[src/rtl/stack_pkg.sv]
// Shared constants and request/operation types for the EX-stage stack issue path.
package stack_pkg;
  localparam int STACK_DEPTH = 1024;
  localparam int STACK_DW    = 32;

  typedef struct packed {
    logic                push;
    logic                pop;
    logic [STACK_DW-1:0] wdata;
  } stack_req_t;

  // Pair classification after same-slot conflicts are removed
  typedef enum logic [2:0] {NONE, PUSH1, POP1, PUSH2, POP2, FWD, REPL} stack_op_e;
endpackage

[src/rtl/stack_issue_ctrl_if.sv]
// ID-stage requests and stack-memory port bundle; master is the ID/stack side, slave is the controller.
interface stack_issue_ctrl_if #(
  parameter int DW = stack_pkg::STACK_DW
);
  logic          id_vld0, id_vld1;
  logic          id_push0, id_pop0, id_push1, id_pop1;
  logic [DW-1:0] id_wdata0, id_wdata1;
  logic          push0, pop0, push1, pop1;
  logic [DW-1:0] wdata0, wdata1;
  logic [DW-1:0] stack0_EX_DM, stack1_EX_DM;

  modport master (
    output id_vld0, id_vld1, id_push0, id_pop0, id_push1, id_pop1, id_wdata0, id_wdata1,
    output stack0_EX_DM, stack1_EX_DM,
    input  push0, pop0, push1, pop1, wdata0, wdata1
  );

  modport slave (
    input  id_vld0, id_vld1, id_push0, id_pop0, id_push1, id_pop1, id_wdata0, id_wdata1,
    input  stack0_EX_DM, stack1_EX_DM,
    output push0, pop0, push1, pop1, wdata0, wdata1
  );
endinterface

[src/rtl/stack_legalize.sv]
// Combinational legality check of one instruction pair against the shadow stack depth.
module stack_legalize
  import stack_pkg::*;
#(
  parameter int DEPTH = STACK_DEPTH,
  parameter int AW    = $clog2(DEPTH) + 1
) (
  input  logic          push0,
  input  logic          pop0,
  input  logic          push1,
  input  logic          pop1,
  input  logic [AW-1:0] depth,
  output logic          lpush0,
  output logic          lpop0,
  output logic          lpush1,
  output logic          lpop1,
  output logic [1:0]    inc,
  output logic [1:0]    dec,
  output logic          ovf,
  output logic          unf,
  output logic          ill
);
  logic      a0push, a0pop, a1push, a1pop;
  logic      full, almost, empty, one;
  stack_op_e op;

  // A slot asking for both push and pop is killed outright
  assign a0push = push0 & ~pop0;
  assign a0pop  = pop0 & ~push0;
  assign a1push = push1 & ~pop1;
  assign a1pop  = pop1 & ~push1;

  assign full   = depth == AW'(DEPTH);
  assign almost = depth == AW'(DEPTH - 1);
  assign empty  = depth == '0;
  assign one    = depth == AW'(1);

  always_comb begin
    op = NONE;
    if (a0push & a1push)      op = PUSH2;
    else if (a0pop & a1pop)   op = POP2;
    else if (a0push & a1pop)  op = FWD;
    else if (a0pop & a1push)  op = REPL;
    else if (a0push | a1push) op = PUSH1;
    else if (a0pop | a1pop)   op = POP1;
  end

  always_comb begin
    lpush0 = a0push;
    lpop0  = a0pop;
    lpush1 = a1push;
    lpop1  = a1pop;
    inc    = 2'd0;
    dec    = 2'd0;
    ovf    = 1'b0;
    unf    = 1'b0;
    ill    = (push0 & pop0) | (push1 & pop1);
    case (op)
      PUSH1: if (full) begin lpush0 = 1'b0; lpush1 = 1'b0; ovf = 1'b1; end
             else inc = 2'd1;
      POP1:  if (empty) begin lpop0 = 1'b0; lpop1 = 1'b0; unf = 1'b1; end
             else dec = 2'd1;
      PUSH2: if (full) begin lpush0 = 1'b0; lpush1 = 1'b0; ovf = 1'b1; end
             else if (almost) begin lpush1 = 1'b0; ovf = 1'b1; inc = 2'd1; end
             else inc = 2'd2;
      POP2:  if (empty) begin lpop0 = 1'b0; lpop1 = 1'b0; unf = 1'b1; end
             else if (one) begin lpop1 = 1'b0; unf = 1'b1; dec = 2'd1; end
             else dec = 2'd2;
      // Empty stack: pop0 has nothing to return, push1 still lands
      REPL:  if (empty) begin lpop0 = 1'b0; unf = 1'b1; inc = 2'd1; end
      default: ;
    endcase
  end
endmodule

[src/rtl/stack_issue_ctrl.sv]
// EX-stage issue controller: registers ID stack requests, legalises them and drives the stack once per pair.
module stack_issue_ctrl
  import stack_pkg::*;
#(
  parameter int DEPTH = STACK_DEPTH,
  parameter int DW    = STACK_DW,
  parameter int AW    = $clog2(DEPTH) + 1
) (
  input  logic              clk,
  input  logic              rst,
  input  logic              stall,
  input  logic              flush,
  stack_issue_ctrl_if.slave bus,
  output logic [DW-1:0]     pop_data0,
  output logic [DW-1:0]     pop_data1,
  output logic              pop_vld0,
  output logic              pop_vld1,
  output logic [AW-1:0]     depth,
  output logic              ovf_err,
  output logic              unf_err,
  output logic              ill_err
);
  stack_req_t ex0, ex1;
  logic       issued, act;
  logic       pop0_d1, pop1_d1;
  logic       lpush0, lpop0, lpush1, lpop1, ovf, unf, ill;
  logic [1:0] inc, dec;

  stack_legalize #(.DEPTH(DEPTH), .AW(AW)) u_legal (
    .push0 (ex0.push), .pop0 (ex0.pop), .push1 (ex1.push), .pop1 (ex1.pop),
    .depth (depth),
    .lpush0(lpush0), .lpop0(lpop0), .lpush1(lpush1), .lpop1(lpop1),
    .inc   (inc), .dec(dec), .ovf(ovf), .unf(unf), .ill(ill)
  );

  assign act = ex0.push | ex0.pop | ex1.push | ex1.pop;

  // Driven only from flops, so a stalled pair cannot re-issue once issued is set
  assign bus.push0  = lpush0 & ~issued;
  assign bus.pop0   = lpop0 & ~issued;
  assign bus.push1  = lpush1 & ~issued;
  assign bus.pop1   = lpop1 & ~issued;
  assign bus.wdata0 = ex0.wdata;
  assign bus.wdata1 = ex1.wdata;

  always_ff @(posedge clk) begin
    if (rst) begin
      ex0       <= '0;
      ex1       <= '0;
      issued    <= 1'b0;
      depth     <= '0;
      ovf_err   <= 1'b0;
      unf_err   <= 1'b0;
      ill_err   <= 1'b0;
      pop0_d1   <= 1'b0;
      pop1_d1   <= 1'b0;
      pop_vld0  <= 1'b0;
      pop_vld1  <= 1'b0;
      pop_data0 <= '0;
      pop_data1 <= '0;
    end else begin
      if (flush) begin
        ex0.push <= 1'b0;
        ex0.pop  <= 1'b0;
        ex1.push <= 1'b0;
        ex1.pop  <= 1'b0;
        issued   <= 1'b0;
      end else if (!stall) begin
        ex0    <= '{push: bus.id_push0 & bus.id_vld0, pop: bus.id_pop0 & bus.id_vld0,
                    wdata: bus.id_wdata0};
        ex1    <= '{push: bus.id_push1 & bus.id_vld1, pop: bus.id_pop1 & bus.id_vld1,
                    wdata: bus.id_wdata1};
        issued <= 1'b0;
      end else if (act) begin
        issued <= 1'b1;
      end

      if (!issued) begin
        depth   <= depth + AW'(inc) - AW'(dec);
        ovf_err <= ovf_err | ovf;
        unf_err <= unf_err | unf;
        ill_err <= ill_err | ill;
      end

      // Stack read data is flopped, so capture one cycle after the pop fires
      pop0_d1  <= bus.pop0;
      pop1_d1  <= bus.pop1;
      pop_vld0 <= pop0_d1;
      pop_vld1 <= pop1_d1;
      if (pop0_d1) pop_data0 <= bus.stack0_EX_DM;
      if (pop1_d1) pop_data1 <= bus.stack1_EX_DM;
    end
  end
endmodule

[src/flat_wrapper.sv]
// flat-port wrapper written by rule: the top's interface ports become plain ports
module stack_issue_ctrl_flat import stack_pkg::*;
#(
  parameter int DEPTH = STACK_DEPTH,
  parameter int DW    = STACK_DW,
  parameter int AW    = $clog2(DEPTH) + 1
)
  (clk, rst, stall, flush, pop_data0, pop_data1, pop_vld0, pop_vld1, depth, ovf_err, unf_err, ill_err, bus_id_vld0, bus_id_vld1, bus_id_push0, bus_id_pop0, bus_id_push1, bus_id_pop1, bus_id_wdata0, bus_id_wdata1, bus_stack0_EX_DM, bus_stack1_EX_DM, bus_push0, bus_pop0, bus_push1, bus_pop1, bus_wdata0, bus_wdata1);
  stack_issue_ctrl_if #(.DW(DW)) bus_i ();
  input  logic clk;
  input  logic rst;
  input  logic stall;
  input  logic flush;
  output logic [DW-1:0] pop_data0;
  output logic [DW-1:0] pop_data1;
  output logic pop_vld0;
  output logic pop_vld1;
  output logic [AW-1:0] depth;
  output logic ovf_err;
  output logic unf_err;
  output logic ill_err;
  input wire logic [$bits(bus_i.id_vld0)-1:0] bus_id_vld0;
  input wire logic [$bits(bus_i.id_vld1)-1:0] bus_id_vld1;
  input wire logic [$bits(bus_i.id_push0)-1:0] bus_id_push0;
  input wire logic [$bits(bus_i.id_pop0)-1:0] bus_id_pop0;
  input wire logic [$bits(bus_i.id_push1)-1:0] bus_id_push1;
  input wire logic [$bits(bus_i.id_pop1)-1:0] bus_id_pop1;
  input wire logic [$bits(bus_i.id_wdata0)-1:0] bus_id_wdata0;
  input wire logic [$bits(bus_i.id_wdata1)-1:0] bus_id_wdata1;
  input wire logic [$bits(bus_i.stack0_EX_DM)-1:0] bus_stack0_EX_DM;
  input wire logic [$bits(bus_i.stack1_EX_DM)-1:0] bus_stack1_EX_DM;
  output wire logic [$bits(bus_i.push0)-1:0] bus_push0;
  output wire logic [$bits(bus_i.pop0)-1:0] bus_pop0;
  output wire logic [$bits(bus_i.push1)-1:0] bus_push1;
  output wire logic [$bits(bus_i.pop1)-1:0] bus_pop1;
  output wire logic [$bits(bus_i.wdata0)-1:0] bus_wdata0;
  output wire logic [$bits(bus_i.wdata1)-1:0] bus_wdata1;
  assign bus_i.id_vld0 = bus_id_vld0;
  assign bus_i.id_vld1 = bus_id_vld1;
  assign bus_i.id_push0 = bus_id_push0;
  assign bus_i.id_pop0 = bus_id_pop0;
  assign bus_i.id_push1 = bus_id_push1;
  assign bus_i.id_pop1 = bus_id_pop1;
  assign bus_i.id_wdata0 = bus_id_wdata0;
  assign bus_i.id_wdata1 = bus_id_wdata1;
  assign bus_i.stack0_EX_DM = bus_stack0_EX_DM;
  assign bus_i.stack1_EX_DM = bus_stack1_EX_DM;
  assign bus_push0 = bus_i.push0;
  assign bus_pop0 = bus_i.pop0;
  assign bus_push1 = bus_i.push1;
  assign bus_pop1 = bus_i.pop1;
  assign bus_wdata0 = bus_i.wdata0;
  assign bus_wdata1 = bus_i.wdata1;
  stack_issue_ctrl #(.DEPTH(DEPTH), .DW(DW), .AW(AW)) u_core (.clk(clk), .rst(rst), .stall(stall), .flush(flush), .bus(bus_i), .pop_data0(pop_data0), .pop_data1(pop_data1), .pop_vld0(pop_vld0), .pop_vld1(pop_vld1), .depth(depth), .ovf_err(ovf_err), .unf_err(unf_err), .ill_err(ill_err));
endmodule
[config.mk]
export PLATFORM = ihp-sg13g2
export DESIGN_NAME = stack_issue_ctrl_flat
export DESIGN_NICKNAME = d
export VERILOG_FILES = /design/src/rtl/stack_pkg.sv /design/src/rtl/stack_issue_ctrl_if.sv /design/src/rtl/stack_legalize.sv /design/src/rtl/stack_issue_ctrl.sv /design/src/flat_wrapper.sv
export SDC_FILE = /design/constraint.sdc
export NUM_CORES = 1
export LEC_CHECK = 0
export BUFFER_PORTS_ARGS = -buffer_cell sg13g2_buf_2
export CORE_UTILIZATION = 45
export DETAILED_ROUTE_END_ITERATION = 6
export GPL_TIMING_DRIVEN = 0
export PLACE_DENSITY = 0.81
export RECOVER_POWER = 50
export SYNTH_ARGS = -nofsm -noshare
export SYNTH_HDL_FRONTEND = slang
export SYNTH_SLANG_ARGS = --single-unit
export TNS_END_PERCENT = 30
[constraint.sdc]
create_clock -name clk -period 1.9 [get_ports clk]
set_input_delay 0.095 -clock clk [delete_from_list [all_inputs] [get_ports clk]]
set_output_delay 0.095 -clock clk [all_outputs]
set_load 0.01 [all_outputs]
==> out/results.tsv, run 1 <==
stage	metric	value	unit
placement	routability cong.	0.587	
grt	total global routing overflow	0	
route	DRT iter0 DRCs	579	
setup_path	crit path DAT	2.10	ns
job	max_cap viols	0	
floorplan	n_taps	0	
floorplan	Core Box Area	27900	sq um
sta	max-fanout violation count	1	
sta	final setup fails	0	
status	outcome	complete, but fails checks	
placement	dpl hpwl	26400	um
route	WL/cell	28.1	um
sta	Tightest Pin Transition	0.262	ns
clock_network	TritonCTS sink count	151	
route	vias per inst	5.62	
floorplan	io pins	286	
hold_path	Worst Hold Class	in -> reg	
yosys	Mean Syn Cell Area	16.4	sq um
clock_network	H-tree depth	5	
pwr	share of power burned in the clock network	0.391	
yosys	Top FF cell, synth	dfrbpq_1	
floorplan	die height	204	um
clock_network	Worst-path clk slew	0.03	ns
pwr	Sw Pwr	0.00179	W
setup_path	required time worst endpoint	2.15	ns
cells_and_area	Inserted Diodes	0	
floorplan	Initial Util	0.458	
setup_path	kind of end point of the critical path	flip-flop	
yosys	Syn Inst Count	780	
sta	FMAX	541	MHz
grt	largest net degree at the start of global routing	17	
cells_and_area	Area Growth Syn to Fin	60.7	%
route	Remaining DRCs	0	
cells_and_area	Layout Cells excl Fill	1476	
status	failing checks	fanout limit	
clock_network	CTS Buffer Depth	3	
sta	Hold Fails Final Rpt	0	
pwr	cell-internal power	0.00757	W
grt	first-pass GRT wire length	61000	um
pwr	Power per Cell Area	456	nW/um^2
clock_network	Worst-Skew Late Latency	0.37	ns
grt	vias in the first global route	8000	
cells_and_area	Storage cell area	7400	sq um
cells_and_area	multi-input combinational cell area	4840	sq um
yosys	count leader, synth	nand2_1	
pwr	Lkg Pwr	635	nW
grt	initial antenna violation count	0	
clock_network	CTS tree	done	
pwr	sequential cell fraction of total power	0.486	
placement	IO buf count	284	
route	final wirelength	41500	um
sta	Setup Skew	0.00786	ns
placement	Placed Cells	1264	
cells_and_area	Core Util, Final	0.735	
pwr	Combinational Power Share	0.123	
sta	Tcrit/Tclk final	0.973	
floorplan	row cnt	44	
yosys	top cells by count, synth	nand2_1, dfrbpq_1, a21oi_1	
setup_path	critical path peak fanout	7	
yosys	Synth Register Bits	151	
pwr	Worst VDD drop	6.18	mV
grt	Total GRT Usage	0.131	
route	via count	8295	
cells_and_area	Fill cells	1196	
yosys	Yosys top cell area share	0.579	
setup_path	critical path class	reg -> reg	
cells_and_area	design area	20500	sq um
route	ANT nets after route	0	
floorplan	DIE WIDTH	204	um
clock_network	clock root buffer	buf_8	
clock_network	clock buffer count from CTS	49	
cells_and_area	share of cells above drive strength 1	0.142	
setup_path	CP startpoint kind	flip-flop	
yosys	Synth area leader	dfrbpq_1	
route	drt first pass iters	4	
yosys	library cells used by synthesis	32	
placement	placed cell area	16800	sq um
sta	Final min period	1.85	ns
floorplan	die area	41400	sq um
cells_and_area	Final #Nets	1607	
yosys	Seq/Total Area, Yosys	0.579	
sta	Slew Viols, Final	0	
yosys	top cells by area, synth	dfrbpq_1, nand2_1, a21oi_1	
sta	relative slew slack	0.896	
yosys	Ys Warns	1	
pwr	sw frac	0.192	
yosys	synthesized area	12800	sq um
## path summary, 6_finish.rpt
| check | startpoint | to | slack [ns] | cells past startpoint |
|---|---|---|---|---|
| setup / recovery | u_core.depth[5] | u_core.depth[10] | 0.05 | 11 |
| hold reg to reg | u_core.bus.wdata1[27] | u_core.bus.wdata1[27] | 0.29 | 2 |
| hold / removal | rst | u_core.bus.wdata1[26] | 0.10 | 3 |
| setup reg to reg | u_core.depth[5] | u_core.depth[10] | 0.05 | 11 |
## critical path, cell delays in order (launching register included)
cell      delay, ns
dfrbpq_2       0.19
buf_8          0.08
nor4_2         0.18
and3_1         0.17
a221oi_1       0.10
buf_4          0.12
o21ai_1        0.15
a22oi_1        0.13
or4_1          0.21
buf_4          0.10
o21ai_1        0.12
mux2_1         0.18
## metrics by stage
stage	total power [W]	hold WS (ns)	worst slack (ns)	setup TNS, ns
6_report	0.00936	0.100	0.0504	0
5_1_grt	0.00963	0.105	-0.0199	-0.0279
4_1_cts	0.00927	0.0731	0.0215	0
3_5_place_dp	0.00546	0.268	-0.0120	-0.0120
3_3_place_gp	0.00541	0.265	0.0418	0
2_1_floorplan	0.00510	0.201	0.142	0
## cell type report
cell class,count,area share
clock buffers,49,0.0732
clock inverters,9,0.00238
flip-flops and latches,151,0.360
multi-input cells,554,0.236
tie cells,151,0.0533
repair buffers,489,0.248
plain buffers,63,0.0247
inverters,10,0.00274
## power by group through the flow
stage               Clock, W  Sequential [W]  Combinational [W]
finish               0.00366         0.00455            0.00115
global route         0.00383         0.00456            0.00124
CTS                  0.00365         0.00455            0.00108
detailed placement         0         0.00458           0.000877
global placement           0         0.00458           0.000834
floorplan                  0         0.00460           0.000507
## layout by cell type (no fill, tap or decap), types with 5 or more instances in the layout
cell type / netlist / final
buf_16: 0 / 16
mux2_1: 10 / 10
dlygate4sd3_1: 0 / 141
nand2b_1: 69 / 69
inv_1: 9 / 18
nor2_1: 37 / 36
nor3_1: 13 / 12
nor4_1: 6 / 5
o21ai_1: 13 / 13
tiehi: 1 / 151
nand3_1: 8 / 8
a21oi_1: 139 / 138
buf_2: 3 / 144
a22oi_1: 6 / 6
nor2b_1: 20 / 19
nand2_1: 205 / 205
buf_1: 56 / 261
dfrbpq_1: 151 / 150
buf_4: 4 / 5
buf_8: 1 / 34
nand4_1: 5 / 5
## flip-flops by register name, indices dropped and copies added (netlist names)
register	flops
u_core.depth	11
u_core.ex0	2
u_core.ex1	2
u_core.bus.wdata0	32
u_core.ill_err	1
u_core.pop0_d1	1
u_core.issued	1
u_core.pop_data1	32
u_core.ovf_err	1
u_core.pop_vld0	1
u_core.unf_err	1
u_core.bus.wdata1	32
u_core.pop1_d1	1
u_core.pop_vld1	1
u_core.pop_data0	32
## per-layer routing
layer   wire [um]  GRT usage  vias to the layer above
Metal2      21800      0.353                     3901
Metal5          4          0                        -
Metal3      16400      0.179                      462
Metal1          -          -                     3930
Metal4       3320     0.0130                        2
## what timing repair did
item	4_1_cts	5_1_grt
gates resized for setup	0	10
endpoints found under the setup margin	4	9
setup buffers	2	12
hold buffers	141	0
hold endpoints to repair	133	0
pin swaps	1	12
## logic make-up after synthesis
logic type	count (synthesis)	synth area share
buffers and inverters	74	0.0447
AOI/OAI and AO/OA	162	0.117
other	1	0.000568
muxes	10	0.0142
DFF	151	0.579
and+or+nand+nor	381	0.243
xor gates and xnor gates	1	0.00114
Power figures use the tool's default switching activity.
==> run 2: changes to the inputs <==
Settings changed: GPL_ROUTABILITY_DRIVEN set to 0, RECOVER_POWER 50 to not set.
==> run 2 against run 1 <==
  * The run still ends with fanout limit unresolved
  * Register-to-register slack is essentially flat
  * Final cell count did not move
  * Critical path depth unchanged
==> out/results.tsv, run 2 (same netlist as run 1, synthesis figures left out) <==
stage	metric	value	unit
route	Remaining DRCs	0	
clock_network	CTS Buffer Depth	3	
floorplan	row cnt	44	
setup_path	critical-path cell list	buf_8, nor4_2, and3_1, a221oi_1, buf_4, o21ai_1, a22oi_1, or4_1, buf_4, o21ai_1, mux2_1	
sta	Setup Skew	0.00753	ns
status	failing checks	fanout limit	
route	vias per inst	5.57	
cells_and_area	Area Growth Syn to Fin	62.7	%
hold_path	Hold Crit Start	rst	
clock_network	H-tree depth	5	
clock_network	clock buffer count from CTS	49	
cells_and_area	Fill cells	1110	
clock_network	Worst-path clk slew	0.03	ns
cells_and_area	share of cells above drive strength 1	0.240	
hold_path	worst hold endpoint	u_core.bus.wdata1[26]	
grt	vias in the first global route	8000	
placement	IO buf count	284	
pwr	Power per Cell Area	452	nW/um^2
cells_and_area	Inserted Diodes	0	
setup_path	Reg2Reg Depth	11	
floorplan	n_taps	0	
sta	Tightest Pin Transition	0.265	ns
floorplan	Core Box Area	27900	sq um
pwr	Worst VDD drop	5.63	mV
clock_network	Worst-Skew Late Latency	0.37	ns
sta	WHS	0.0896	ns
cells_and_area	multi-input combinational cell area	4840	sq um
route	ANT nets after route	0	
floorplan	die height	204	um
floorplan	DIE WIDTH	204	um
sta	max-fanout violation count	1	
pwr	Lkg Pwr	640	nW
cells_and_area	commonest cells after routing, fill and taps aside	buf_2, nand2_1, tiehi	
grt	initial antenna violation count	0	
setup_path	origin of the critical flop-to-flop path	u_core.depth[5]	
grt	Total GRT Usage	0.131	
setup_path	required time worst endpoint	2.14	ns
setup_path	CP max-delay cell	or4_1	
clock_network	clock root buffer	buf_8	
placement	Placed Cells	1264	
setup_path	CP bufs+invs	3	
floorplan	die area	41400	sq um
placement	dpl hpwl	26400	um
sta	relative slew slack	0.894	
grt	largest net degree at the start of global routing	17	
hold_path	Worst Hold Class	in -> reg	
status	outcome	complete, but fails checks	
sta	FMAX	542	MHz
setup_path	CP startpoint kind	flip-flop	
setup_path	kind of end point of the critical path	flip-flop	
cells_and_area	Storage cell area	7400	sq um
floorplan	Initial Util	0.458	
route	drt first pass iters	5	
cells_and_area	Layout Cells excl Fill	1476	
sta	Final min period	1.85	ns
route	WL/cell	28.3	um
sta	final setup fails	0	
grt	first-pass GRT wire length	61000	um
setup_path	reg2reg setup slack	0.05	ns
setup_path	delay-heaviest family, CP	simple AND/OR/NAND/NOR gates	
floorplan	io pins	286	
grt	total global routing overflow	0	
hold_path	hold-critical path depth	3	
cells_and_area	most common cell after layout, fill and taps aside	buf_2	
route	final wirelength	41700	um
sta	Slew Viols, Final	0	
route	DRT iter0 DRCs	597	
route	via count	8220	
setup_path	RR Endpoint	u_core.depth[10]	
clock_network	CTS tree	done	
setup_path	critical path peak fanout	7	
setup_path	critical path class	reg -> reg	
sta	Tcrit/Tclk final	0.972	
setup_path	Worst path max stage delay	0.21	ns
cells_and_area	Final #Nets	1607	
setup_path	crit path DAT	2.09	ns
sta	Hold Fails Final Rpt	0	
job	max_cap viols	0	
clock_network	TritonCTS sink count	151	
==> run 2: cell count changes in the layout (fill, tap and decap cells not counted) <==
cell	change
buf_1	-145
buf_2	+145
==> run 2: final cells by class <==
cell class,count,area share
Tie cell,151,0.0527
Clock buffer,49,0.0723
Clock inverter,9,0.00235
Sequential cell,151,0.356
Timing Repair Buffer,489,0.257
Multi-Input combinational cell,554,0.233
Buffer,63,0.0244
Inverter,10,0.00270
==> run 2: per-stage QoR <==
stage | util | setup TNS (ns) | total power (W) | worst slack [ns] | instance area, sq um
2_1_floorplan | - | 0 | 0.00510 | 0.142 | 13900
3_3_place_gp | 0.589 | 0 | 0.00541 | 0.0418 | 16400
3_5_place_dp | 0.602 | -0.0120 | 0.00546 | -0.0120 | 16800
4_1_cts | 0.740 | 0 | 0.00927 | 0.0215 | 20700
5_1_grt | 0.745 | -0.0297 | 0.00965 | -0.0208 | 20800
6_report | 0.745 | 0 | 0.00939 | 0.0535 | 20800
==> run 2: worst register-to-register path: cells and delay by family (launching register included) <==
family	cells	stage delay (ns)
DFF	1	0.19
AOI/OAI and AO/OA	4	0.50
buffers and inverters	3	0.30
muxes	1	0.18
and+or+nand+nor	3	0.56
==> run 2: repair_timing <==
item,4_1_cts,5_1_grt
resized for setup,0,10
setup endpoints to repair,4,9
setup buffers,2,12
pin swaps,1,12
hold endpoints to repair,133,0
hold buffers,141,0
==> run 2: how the worst max path moves through the flow <==
stage / from / to / slack (ns) / cells past startpoint
after CTS: u_core.depth[3] / u_core.depth[10] / 0.02 / 11
after global placement: u_core.depth[5] / u_core.depth[6] / 0.04 / 11
final: u_core.depth[5] / u_core.depth[10] / 0.05 / 11
after detailed placement: u_core.depth[5] / u_core.depth[10] / -0.01 / 11
after floorplan: u_core.depth[5] / u_core.depth[9] / 0.14 / 11
after global routing: u_core.depth[5] / u_core.depth[10] / -0.02 / 11
==> run 2: power breakdown <==
group / internal (W) / total [W] / switching, W
combinational: 0.000601 / 0.00118 / 0.000581
clock: 0.00251 / 0.00366 / 0.00115
sequential: 0.00449 / 0.00455 / 0.0000689
total: 0.00759 / 0.00939 / 0.00180
==> run 2: routing by layer <==
layer   track usage  vias up  routed length (um)
Metal5            0        -                   0
Metal2        0.353     3870               22100
Metal3        0.179      421               16500
Metal1            -     3929                   -
Metal4       0.0130        0                3150
==> run 3: changes to the inputs <==
Settings changed: HOLD_SLACK_MARGIN set to 0.15.
==> run 3 against run 2 <==
  * The run still ends with fanout limit unresolved
  * Worst setup slack lost 0.0045 ns
  * Worst hold slack better by 0.19 ns
  * Via count about the same
==> out/results.tsv, run 3 (same netlist as run 1, synthesis figures left out) <==
stage	metric	value	unit
status	outcome	complete, but fails checks	
status	failing checks	fanout limit	
pwr	Lkg Pwr	638	nW
cells_and_area	share of cells above drive strength 1	0.240	
route	final wirelength	42000	um
sta	Final min period	1.85	ns
setup_path	origin of the critical flop-to-flop path	u_core.depth[5]	
route	drt first pass iters	5	
grt	total global routing overflow	0	
setup_path	kind of end point of the critical path	flip-flop	
placement	dpl hpwl	26400	um
floorplan	row cnt	44	
clock_network	clock buffer count from CTS	49	
sta	final worst setup slack	0.0490	ns
floorplan	n_taps	0	
floorplan	DIE WIDTH	204	um
sta	Tightest Pin Transition	0.273	ns
pwr	Power per Cell Area	450	nW/um^2
setup_path	reg2reg setup slack	0.05	ns
placement	pre-CTS setup slack	-0.0120	ns
pwr	Final Total Pwr	0.00940	W
route	ANT nets after route	0	
setup_path	critical path peak fanout	7	
cells_and_area	multi-input combinational cell area	4840	sq um
route	WL/cell	28.3	um
sta	Hold Fails Final Rpt	0	
clock_network	H-tree depth	5	
sta	final setup fails	0	
setup_path	crit path DAT	2.10	ns
pwr	Worst VDD drop	5.37	mV
setup_path	RR Endpoint	u_core.depth[10]	
placement	IO buf count	284	
grt	vias in the first global route	8021	
route	Remaining DRCs	0	
grt	first-pass GRT wire length	61600	um
clock_network	TritonCTS sink count	151	
cells_and_area	Inserted Diodes	0	
setup_path	critical path class	reg -> reg	
job	max_cap viols	0	
sta	Tcrit/Tclk final	0.974	
cells_and_area	commonest cells after routing, fill and taps aside	buf_2, nand2_1, tiehi	
route	DRT iter0 DRCs	596	
hold_path	hold-critical path depth	4	
cells_and_area	Storage cell area	7400	sq um
floorplan	Initial Util	0.458	
setup_path	Reg2Reg Depth	11	
hold_path	worst hold endpoint	u_core.bus.wdata1[17]	
sta	max-fanout violation count	1	
cells_and_area	most common cell after layout, fill and taps aside	buf_2	
clock_network	CTS tree	done	
floorplan	die height	204	um
setup_path	required time worst endpoint	2.15	ns
floorplan	io pins	286	
clock_network	Worst-path clk slew	0.03	ns
sta	Setup Skew	0.00777	ns
cells_and_area	Final #Nets	1613	
sta	FMAX	540	MHz
setup_path	CP startpoint kind	flip-flop	
clock_network	CTS Buffer Depth	3	
floorplan	Core Box Area	27900	sq um
cells_and_area	Area Growth Syn to Fin	63.5	%
sta	relative slew slack	0.891	
clock_network	Worst-Skew Late Latency	0.37	ns
grt	largest net degree at the start of global routing	17	
cells_and_area	Fill cells	1094	
sta	Slew Viols, Final	0	
route	vias per inst	5.55	
hold_path	Worst Hold Class	in -> reg	
hold_path	Hold Crit Start	bus_id_wdata1[17]	
grt	Total GRT Usage	0.132	
clock_network	clock root buffer	buf_8	
floorplan	die area	41400	sq um
grt	initial antenna violation count	0	
route	via count	8225	
run 3: worst max path at each step:
stage | cells past startpoint | from | endpoint | slack (ns)
after floorplan | 11 | u_core.depth[5] | u_core.depth[9] | 0.14
after global placement | 11 | u_core.depth[5] | u_core.depth[6] | 0.04
after detailed placement | 11 | u_core.depth[5] | u_core.depth[10] | -0.01
after CTS | 11 | u_core.depth[3] | u_core.depth[10] | 0.02
after global routing | 11 | u_core.depth[5] | u_core.depth[10] | -0.02
final | 11 | u_core.depth[5] | u_core.depth[10] | 0.05
run 3: stage by stage:
stage	instances	instance area, sq um	util	TNS [ns]	hold WS [ns]
after floorplan	930	13900	-	0	0.201
after global placement	1214	16400	0.589	0	0.265
after detailed placement	1264	16800	0.602	-0.0120	0.268
after CTS	1471	20800	0.744	0	0.250
after global routing	1482	20900	0.748	-0.0267	0.261
final	1482	20900	0.748	0	0.281
run 3: area by class of cell:
type,instances,share of cell area
buffer,63,0.0243
clock buffer,49,0.0720
clock inverter,9,0.00234
inverter,10,0.00269
multi-input combinational,554,0.232
sequential,151,0.354
tie,151,0.0524
timing repair buffer,495,0.261
run 3: power by group:
group	total, W	switching, W	internal (W)
sequential	0.00456	0.0000697	0.00449
combinational	0.00119	0.000581	0.000606
clock	0.00366	0.00115	0.00251
run 3: metal layers:
layer	global-route usage	vias up	wire, um	share of wire
Metal5	0	-	0	0
Metal4	0.0117	0	3080	0.073
Metal1	-	3940	-	-
Metal2	0.358	3883	22300	0.53
Metal3	0.180	402	16600	0.40
run 3: timing repair:
| item | CTS | global route |
|---|---|---|
| setup buffers | 2 | 12 |
| gates cloned | 0 | 0 |
| hold endpoints to repair | 134 | 0 |
| hold buffers | 147 | 0 |
| endpoints found under the setup margin | 4 | 10 |
| pin swaps | 1 | 12 |
| gates resized for setup | 0 | 10 |
run 3: critical path, cell delays in order, from the launching register on:
cell and delay [ns]:
dfrbpq_2 0.19, buf_8 0.08, nor4_2 0.18, and3_1 0.18, a221oi_1 0.10, buf_4 0.12, o21ai_1 0.15, a22oi_1 0.12
or4_1 0.20, buf_4 0.10, o21ai_1 0.12, mux2_1 0.18
